===== src/rtl/pipe_ctrl.sv =====
// pipe_ctrl: hazard, MDU and halt sequencing controller for the 5-stage pipeline
module pipe_ctrl #(
    parameter int CNT_W       = 64,
    parameter int STALL_W     = 32,
    parameter int MDU_MAX_CYC = 70
) (
    input  logic               clk,
    input  logic               rst_n,
    input  logic               id_valid_i,
    input  logic [4:0]         id_rs1_i,
    input  logic [4:0]         id_rs2_i,
    input  logic               id_use_rs1_i,
    input  logic               id_use_rs2_i,
    input  logic               id_branch_i,
    input  logic               id_mdu_i,
    input  logic               id_exit_i,
    input  logic               ex_load_i,
    input  logic [4:0]         ex_rd_i,
    input  logic               mdu_done_i,
    input  logic               wb_valid_i,
    input  logic               wb_exit_i,
    output logic               pc_we_o,
    output logic               ifid_we_o,
    output logic               ifid_flush_o,
    output logic               idex_bubble_o,
    output logic               mdu_start_o,
    output logic               halt_o,
    output logic               err_o,
    output logic [1:0]         state_o,
    output logic [CNT_W-1:0]   cycle_cnt_o,
    output logic [CNT_W-1:0]   instret_o,
    output logic [STALL_W-1:0] stall_cnt_o
);
    localparam logic [1:0] RUN      = 2'd0;
    localparam logic [1:0] MDU_WAIT = 2'd1;
    localparam logic [1:0] DRAIN    = 2'd2;
    localparam logic [1:0] HALT     = 2'd3;
    localparam int MW = $clog2(MDU_MAX_CYC + 1);

    logic [1:0]    state_nxt;
    logic [MW-1:0] mdu_cnt;
    logic          pc_we, ifid_we, flush, bubble, start, halt;
    logic          exit_hit, load_use, mdu_to;

    assign exit_hit = id_valid_i & id_exit_i;
    assign load_use = id_valid_i & ex_load_i & (ex_rd_i != 5'd0) &
                      ((id_use_rs1_i & (id_rs1_i == ex_rd_i)) | (id_use_rs2_i & (id_rs2_i == ex_rd_i)));
    // timeout fires on the cycle the wait count would reach the limit; a same-cycle done wins
    assign mdu_to = (state_o == MDU_WAIT) & ~mdu_done_i & (mdu_cnt == MW'(MDU_MAX_CYC - 1));

    // per-state control decode and next-state selection
    always_comb begin
        pc_we     = 1'b0;
        ifid_we   = 1'b0;
        flush     = 1'b0;
        bubble    = 1'b0;
        start     = 1'b0;
        halt      = 1'b0;
        state_nxt = state_o;
        case (state_o)
            RUN: begin
                pc_we   = ~(exit_hit | load_use | (id_valid_i & id_mdu_i));
                ifid_we = exit_hit | ~(load_use | (id_valid_i & id_mdu_i));
                flush   = exit_hit | (~load_use & ~(id_valid_i & id_mdu_i) & id_valid_i & id_branch_i);
                bubble  = ~exit_hit & (load_use | (id_valid_i & id_mdu_i));
                start   = ~exit_hit & ~load_use & id_valid_i & id_mdu_i;
                state_nxt = exit_hit ? DRAIN : start ? MDU_WAIT : RUN;
            end
            MDU_WAIT: begin
                pc_we     = mdu_done_i;
                ifid_we   = mdu_done_i;
                bubble    = ~mdu_done_i;
                state_nxt = mdu_done_i ? RUN : mdu_to ? HALT : MDU_WAIT;
            end
            DRAIN: begin
                flush     = 1'b1;
                state_nxt = (wb_valid_i & wb_exit_i) ? HALT : DRAIN;
            end
            default: halt = 1'b1;
        endcase
    end

    // control outputs are held low while reset is asserted
    always_comb begin
        pc_we_o       = rst_n & pc_we;
        ifid_we_o     = rst_n & ifid_we;
        ifid_flush_o  = rst_n & flush;
        idex_bubble_o = rst_n & bubble;
        mdu_start_o   = rst_n & start;
        halt_o        = rst_n & halt;
    end

    // state, MDU wait counter, sticky error and performance counters
    always_ff @(posedge clk or negedge rst_n) begin
        if (!rst_n) begin
            state_o     <= RUN;
            mdu_cnt     <= '0;
            err_o       <= 1'b0;
            cycle_cnt_o <= '0;
            instret_o   <= '0;
            stall_cnt_o <= '0;
        end else begin
            state_o <= state_nxt;
            mdu_cnt <= start ? '0 : (state_o == MDU_WAIT) ? mdu_cnt + 1'b1 : mdu_cnt;
            if (mdu_to) err_o <= 1'b1;
            if (state_o != HALT) cycle_cnt_o <= cycle_cnt_o + 1'b1;
            if (wb_valid_i) instret_o <= instret_o + 1'b1;
            if (!pc_we && (state_o == RUN || state_o == MDU_WAIT)) stall_cnt_o <= stall_cnt_o + 1'b1;
        end
    end
endmodule


===== config.mk =====
export PLATFORM = asap7
export DESIGN_NAME = pipe_ctrl
export DESIGN_NICKNAME = d
export VERILOG_FILES = /design/src/rtl/pipe_ctrl.sv
export SDC_FILE = /design/constraint.sdc
export NUM_CORES = 1
export LEC_CHECK = 0
export BUFFER_PORTS_ARGS = -buffer_cell BUFx2_ASAP7_75t_R
export CORE_ASPECT_RATIO = 1.25
export CORE_MARGIN = 2.5
export CORE_UTILIZATION = 40
export CORNER = TC
export DETAILED_ROUTE_END_ITERATION = 12
export PLACE_DENSITY = 0.7
export SYNTH_ARGS = -nofsm -noshare
export SYNTH_HDL_FRONTEND = slang
export SYNTH_SLANG_ARGS = --single-unit

===== constraint.sdc =====
# times in ps, capacitances in fF
create_clock -name clk -period 940 [get_ports clk]
set_clock_uncertainty 15 [all_clocks]
set_input_delay 188 -clock clk [delete_from_list [all_inputs] [get_ports clk]]
set_output_delay 188 -clock clk [all_outputs]
set_load 0.5 [all_outputs]

==> flow_summary.toml, run 1 <==
[layout]
seq_area_um2 = 64.44
nNetsFinal = 1235
final_core_utilization_pct = 50.58
fillCellCount = 1603
syn_to_final_growth_pct = 23.45
n_antenna_cell = 0
post_route_cells_drive_above_1_share_pct = 35.30
multiInputGateArea_um2 = 56.29

[job]
maxCapViolCount = 0

[cts]
cts_post_setup_buffers_inserted = 0
cts.sinks = 170
clk_path_buf_depth = 2
tritoncts_clock_tree = "done"
cts_buffers = 17
ctsResizeCount = 0
clk_latency_ps = 88
postCtsHoldBufs = 0
cts_max_level = 4
clkSlewWorstSetupHoldPaths_ps = 18
clock_root_buffer_master = "BUFx4_ASAP7_75t_R"

[pwr]
cellLeakagePower_nw = 114.8
ir_worst_vdd_uv = 1232
power_density_nw_per_um2 = 3010
cell_internal_pwr_w = 0.0003157
power.combinational.fraction_pct = 21.3
power.net_switching_w = 0.0001654
proportion_of_power_drawn_by_flip_flops_and_latches_pct = 41.5
clockPowerShare_pct = 37.2
sw_frac_of_total_pct = 34.37

[yosys]
synthesis.area_um2 = 129.5
portion_of_the_post_synthesis_area_used_by_sequential_elements_pct = 49.76
synth.distinct_cells = 26
avgSynthCellArea_um2 = 0.1547
post_synth_inst_count = 837
seq_cells_post_synth = 170
synth_warnings = 1

[route]
detail_route.iter0.violations = 227
num_vias = 8946
avgViaCountPerCell = 6.544
wirelength_um = 2950
first_pass_iters = 3
drt_drc_violations_left = 0
antenna_left = 0
wl_per_cell_um = 2.158

[timing]
timing.slew.headroom_pct = 6.214
clock.fmax_mhz = 1544
tightest_slew_ps = 300.1
timing.final.setup_violations = 0
setup_total_negative_slack_ps = 0
finalCriticalPeriod_ps = 647.9
post-route-period-util_pct = 68.92
final_max_slew_viol_count = 0
unrepaired_setup_endpoints_after_global_routing = "no"
report.final.hold_viol_count = 0

[placed_design]
buffers_added_on_ports = 195
globalplace.congestion = 0.5496
hpwl_um = 2327

[floorplanning]
die-width_um = 21.09
die_height_um = 25.12
floorplan.initialDensity_pct = 40.97
ios = 196
floorplan.die_area_um2 = 529.8
row_count = 73
core_area_um2 = 316.1

[global_route]
grt_pass1_wl_um = 4502
globalRouteOverflowTotal = 0
grt_max_degree = 98
grt_pass1_vias = 8240
gr-usage-all-layers_pct = 6.606

[critical_path]
timing.setup.critical_path_class = "input port to primary output"
worstPathArrival_ps = 445
setup.worst_path.end_class = "primary output"
timing.critical_path.from_type = "input port"
ff2ff_setup_slack_ps = 445
worst_r2r_path_depth = 6
critPathRequiredTime_ps = 737
timing.critical_path.fanout_max = 79

[worst_hold_path]
hold_class = "flip-flop to flip-flop"
min_delay_path_depth = 1

[run_status]
status = "completed"
-- area by class of cell --
class	instances	share of cell area [%]
multi-input combinational	478	35.21
timing repair buffer	196	9.010
inverter	175	4.788
sequential	170	40.31
clock inverter	15	1.268
tie	170	4.651
tap	146	2.663
clock buffer	17	2.107
-- power groups by stage --
| stage | Sequential, W | Clock, W | Combinational (W) |
|---|---|---|---|
| 4_1_cts | 0.000200 | 0.000183 | 0.000105 |
| 2_1_floorplan | 0.000198 | 0 | 0.0000698 |
| 5_1_grt | 0.000202 | 0.000190 | 0.000110 |
| 6_report | 0.000200 | 0.000179 | 0.000102 |
| 3_3_place_gp | 0.000203 | 0 | 0.000103 |
| 3_5_place_dp | 0.000203 | 0 | 0.000104 |
-- cells in the mapped netlist (all sizes together) --
master	instances	area, um2
TIEHI	1	0.04374
AO221	2	0.2916
AND4	3	0.3062
OR2	22	1.925
AND2	16	1.400
OAI21	13	1.516
NOR3	1	0.1604
OR3	95	8.311
OA21	7	0.7144
AND5	1	0.1166
XNOR2	157	25.21
BUF	13	1.079
INV	175	7.655
NOR2	23	2.012
OR5	35	4.082
OA211	3	0.3499
NAND2	5	0.4374
AOI21	4	0.4666
AND3	12	1.050
AO21	10	0.8748
AO22	1	0.1312
DFFASRHQN	170	64.44
OR4	68	6.940
-- state kept, by name (all words and copies together) (netlist names) --
| register | count |
|---|---|
| cycle_cnt_o | 64 |
| err_o | 1 |
| instret_o | 64 |
| mdu_cnt | 7 |
| stall_cnt_o | 32 |
| state_o | 2 |
-- worst max-delay path, stage by stage --
cell	delay, ps
BUFx5_ASAP7_75t_R	30
OA211x2_ASAP7_75t_R	102
OA21x2_ASAP7_75t_R	21
BUFx2_ASAP7_75t_R	19
-- routing by layer --
layer | global-route usage, % | routed length, um | share of wire [%]
M4 | 4.333 | 393 | 13
M2 | 13.20 | 1041 | 35
M5 | 2.114 | 96 | 3.3
M3 | 12.82 | 1419 | 48
M6 | 0 | 0 | 0
M7 | 0 | 0 | 0
-- cell families after synthesis --
kind of cell	count (synthesis)	share of synthesized area (%)
flip-flops	170	49.76
AND/OR/NAND/NOR	281	20.65
buffers and inverters	188	6.743
other	1	0.03377
AO/OA/AOI/OAI	40	3.355
XOR/XNOR	157	19.46
-- placed cells by master, fill, tap and decap left out --
cell type,Yosys,layout
BUFx10_ASAP7_75t_R,0,16
NAND2x1_ASAP7_75t_R,5,5
BUFx4_ASAP7_75t_R,0,1
BUFx2_ASAP7_75t_R,8,194
AO21x1_ASAP7_75t_R,10,10
BUFx6f_ASAP7_75t_R,1,1
DFFASRHQNx1_ASAP7_75t_R,170,170
AND3x1_ASAP7_75t_R,12,12
NOR3x1_ASAP7_75t_R,1,1
CKINVDCx8_ASAP7_75t_R,0,1
INVx8_ASAP7_75t_R,0,1
NOR2x1_ASAP7_75t_R,23,23
INVx3_ASAP7_75t_R,0,1
OAI21x1_ASAP7_75t_R,13,13
INVx4_ASAP7_75t_R,0,2
AND5x1_ASAP7_75t_R,1,1
AOI21x1_ASAP7_75t_R,4,4
BUFx5_ASAP7_75t_R,0,1
INVx5_ASAP7_75t_R,0,4
OA21x2_ASAP7_75t_R,7,7
INVx1_ASAP7_75t_R,175,175
AO221x1_ASAP7_75t_R,2,2
OA211x2_ASAP7_75t_R,3,3
OR5x1_ASAP7_75t_R,35,35
CKINVDCx5p33_ASAP7_75t_R,0,1
TIEHIx1_ASAP7_75t_R,1,170
OR2x2_ASAP7_75t_R,22,22
AND4x1_ASAP7_75t_R,3,3
XNOR2x2_ASAP7_75t_R,155,155
OR3x1_ASAP7_75t_R,95,95
AND2x2_ASAP7_75t_R,16,16
OR4x1_ASAP7_75t_R,68,68
INVx6_ASAP7_75t_R,0,5
AO22x1_ASAP7_75t_R,1,1
XNOR2x1_ASAP7_75t_R,2,2
-- worst paths after layout --
kind                                  from         endpoint
max in group asynchronous            rst_n  cycle_cnt_o[35]
setup reg to reg                state_o[1]  cycle_cnt_o[58]
hold / removal             cycle_cnt_o[10]  cycle_cnt_o[10]
hold reg to reg            cycle_cnt_o[10]  cycle_cnt_o[10]
min in group asynchronous            rst_n  stall_cnt_o[11]
setup / recovery                     rst_n     ifid_flush_o
-- metrics by stage --
step	instances	power, W	hold WS, ps	setup slack [ps]	area [um2]
CTS	1367	0.0004867	47.10	340.4	159.9
global route	1367	0.0005012	51.30	300.1	159.9
floorplan	1006	0.0002681	44.48	395.9	136.9
detailed placement	1335	0.0003076	47.68	342.6	154.5
finish	1367	0.0004812	46.40	292.1	159.9
global placement	1335	0.0003064	46.89	344.0	154.5
(Power assumes the default switching activity.)
==> run 2, diff against run 1 <==
--- a/config.mk
+++ b/config.mk
@@ -11,7 +11,7 @@
 export CORE_UTILIZATION = 40
 export CORNER = TC
 export DETAILED_ROUTE_END_ITERATION = 12
-export PLACE_DENSITY = 0.7
+export PLACE_DENSITY = 0.73
 export SYNTH_ARGS = -nofsm -noshare
 export SYNTH_HDL_FRONTEND = slang
 export SYNTH_SLANG_ARGS = --single-unit
==> constraint.sdc (replaced) <==
# times in ps, capacitances in fF
create_clock -name clk -period 530 [get_ports clk]
set_clock_uncertainty 15 [all_clocks]
set_input_delay 106 -clock clk [delete_from_list [all_inputs] [get_ports clk]]
set_output_delay 106 -clock clk [all_outputs]
set_load 0.5 [all_outputs]
==> flow_summary.toml, run 2 (synthesis gave the netlist of run 1 again) <==
[critical_path]
setup.worst_path.end_class = "primary output"
crit-reg2reg-launch = "cycle_cnt_o[1]"
worstPathArrival_ps = 385
ff2ff_setup_slack_ps = 73
end_of_the_worst_register_to_register_path = "cycle_cnt_o[58]"
timing.critical_path.fanout_max = 8
timing.setup.critical_path_class = "flip-flop to primary output"
critPathRequiredTime_ps = 409
timing.critical_path.from_type = "flip-flop"
worst_r2r_path_depth = 6

[timing]
finalCriticalPeriod_ps = 505.7
setup_total_negative_slack_ps = 0
post-route-period-util_pct = 95.42
timing.slew.headroom_pct = 20.38
final_max_slew_viol_count = 0
tightest_slew_ps = 254.8
clock.fmax_mhz = 1977
unrepaired_setup_endpoints_after_global_routing = "no"
report.final.hold_viol_count = 0
timing.final.setup_violations = 0

[layout]
post_route_cells_drive_above_1_share_pct = 35.46
nNetsFinal = 1241
fillCellCount = 1612
fin_cells = 1370
n_antenna_cell = 0
layout.cells.most_common = "BUFx2_ASAP7_75t_R"
layout_common_cells = "BUFx2_ASAP7_75t_R (197), INVx1_ASAP7_75t_R (175), DFFASRHQNx1_ASAP7_75t_R (170), TIEHIx1_ASAP7_75t_R (170), XNOR2x2_ASAP7_75t_R (155)"
biggestRegsByFlops = "cycle_cnt_o: 64 flops, instret_o: 64 flops, stall_cnt_o: 32 flops"
syn_to_final_growth_pct = 23.49

[floorplanning]
row_count = 73
die_height_um = 25.12
ios = 196
core_area_um2 = 316.1
floorplan.initialDensity_pct = 40.97
floorplan.die_area_um2 = 529.8
die-width_um = 21.09

[pwr]
sw_frac_of_total_pct = 30.99
power_density_nw_per_um2 = 5323
ir_worst_vdd_uv = 2077
cell_internal_pwr_w = 0.0005875
power.net_switching_w = 0.0002639
clockPowerShare_pct = 36.8
proportion_of_power_drawn_by_flip_flops_and_latches_pct = 41.5
power.combinational.fraction_pct = 21.7
cellLeakagePower_nw = 115.7

[route]
wl_per_cell_um = 2.148
first_pass_iters = 4
num_vias = 8928
antenna_left = 0
avgViaCountPerCell = 6.517
wirelength_um = 2943
drt_drc_violations_left = 0
detail_route.iter0.violations = 285

[cts]
clk_path_buf_depth = 2
clkSlewWorstSetupHoldPaths_ps = 18
clock_root_buffer_master = "BUFx4_ASAP7_75t_R"
cts_max_level = 4
cts_buffers = 17
cts.sinks = 170
cts_post_setup_buffers_inserted = 0
tritoncts_clock_tree = "done"
clk_latency_ps = 87
ctsResizeCount = 0
postCtsHoldBufs = 0

[global_route]
grt_pass1_wl_um = 4506
grt_pass1_vias = 8367
globalRouteOverflowTotal = 0
grt_max_degree = 93
gr-usage-all-layers_pct = 6.581

[placed_design]
placed_cells = 1340
buffers_added_on_ports = 195
globalplace.congestion = 0.5530
hpwl_um = 2338

[job]
maxCapViolCount = 0

[worst_hold_path]
hold_class = "input port to asynchronous set/reset pin"

[run_status]
status = "completed"
## run 2: cell types whose count changed in the layout (fill, tap and decap cells not counted), sizes merged
cell / previous run / this run
INV: 188 / 180
BUF: 213 / 226
CKINVDC: 2 / 0
## run 2: how the worst max path moves through the flow
stage	endpoint	from	cells after the start	slack, ps
floorplan	stall_cnt_o[20]	stall_cnt_o[1]	8	112
global placement	instret_o[50]	wb_valid_i	7	75
detailed placement	instret_o[50]	wb_valid_i	7	73
CTS	pc_we_o	state_o[0]	7	19
global route	pc_we_o	state_o[0]	7	5
finish	pc_we_o	state_o[0]	7	24
## run 2: cell type report
class / count / area [um2] / share of cell area [%]
flip-flops and latches: 170 / 64.44 / 40.29
multi-input cells: 478 / 56.29 / 35.20
repair buffers: 202 / 14.97 / 9.362
inverters: 175 / 7.655 / 4.786
tie cells: 170 / 7.436 / 4.649
clock buffers: 24 / 4.476 / 2.799
well taps: 146 / 4.257 / 2.662
clock inverters: 5 / 0.4082 / 0.2552
## run 2: power by group through the flow
stage | sequential (W) | clock [W] | combinational (W)
2_1_floorplan | 0.000352 | 0 | 0.000124
3_3_place_gp | 0.000359 | 0 | 0.000186
3_5_place_dp | 0.000359 | 0 | 0.000187
4_1_cts | 0.000353 | 0.000317 | 0.000188
5_1_grt | 0.000357 | 0.000329 | 0.000198
6_report | 0.000353 | 0.000313 | 0.000185
## run 2: metal layers
layer  wire (um)  global-route usage [%]
M4           407                   4.333
M7             0                       0
M6             0                       0
M2          1013                   12.82
M3          1423                   13.11
M5            99                   1.996
## run 2: stage by stage
| stage | area [um2] | power (W) | setup slack [ps] | hold slack (ps) | util (%) |
|---|---|---|---|---|---|
| floorplan | 136.9 | 0.0004754 | 112.3 | 44.48 | - |
| global placement | 155.0 | 0.0005447 | 75.46 | 46.98 | 49.03 |
| detailed placement | 155.0 | 0.0005466 | 73.20 | 49.01 | 49.03 |
| CTS | 159.9 | 0.0008586 | 18.69 | 0.2893 | 50.57 |
| global route | 159.9 | 0.0008835 | 5.475 | 13.05 | 50.60 |
| finish | 159.9 | 0.0008515 | 24.27 | 17.90 | 50.60 |
## run 2: critical path: stages, from the launching register on
cell and delay, ps:
DFFASRHQNx1_ASAP7_75t_R 82, INVx1_ASAP7_75t_R 43, OR3x1_ASAP7_75t_R 44, AO221x1_ASAP7_75t_R 37, OA211x2_ASAP7_75t_R 39, INVx1_ASAP7_75t_R 9
AND3x1_ASAP7_75t_R 24, BUFx2_ASAP7_75t_R 19
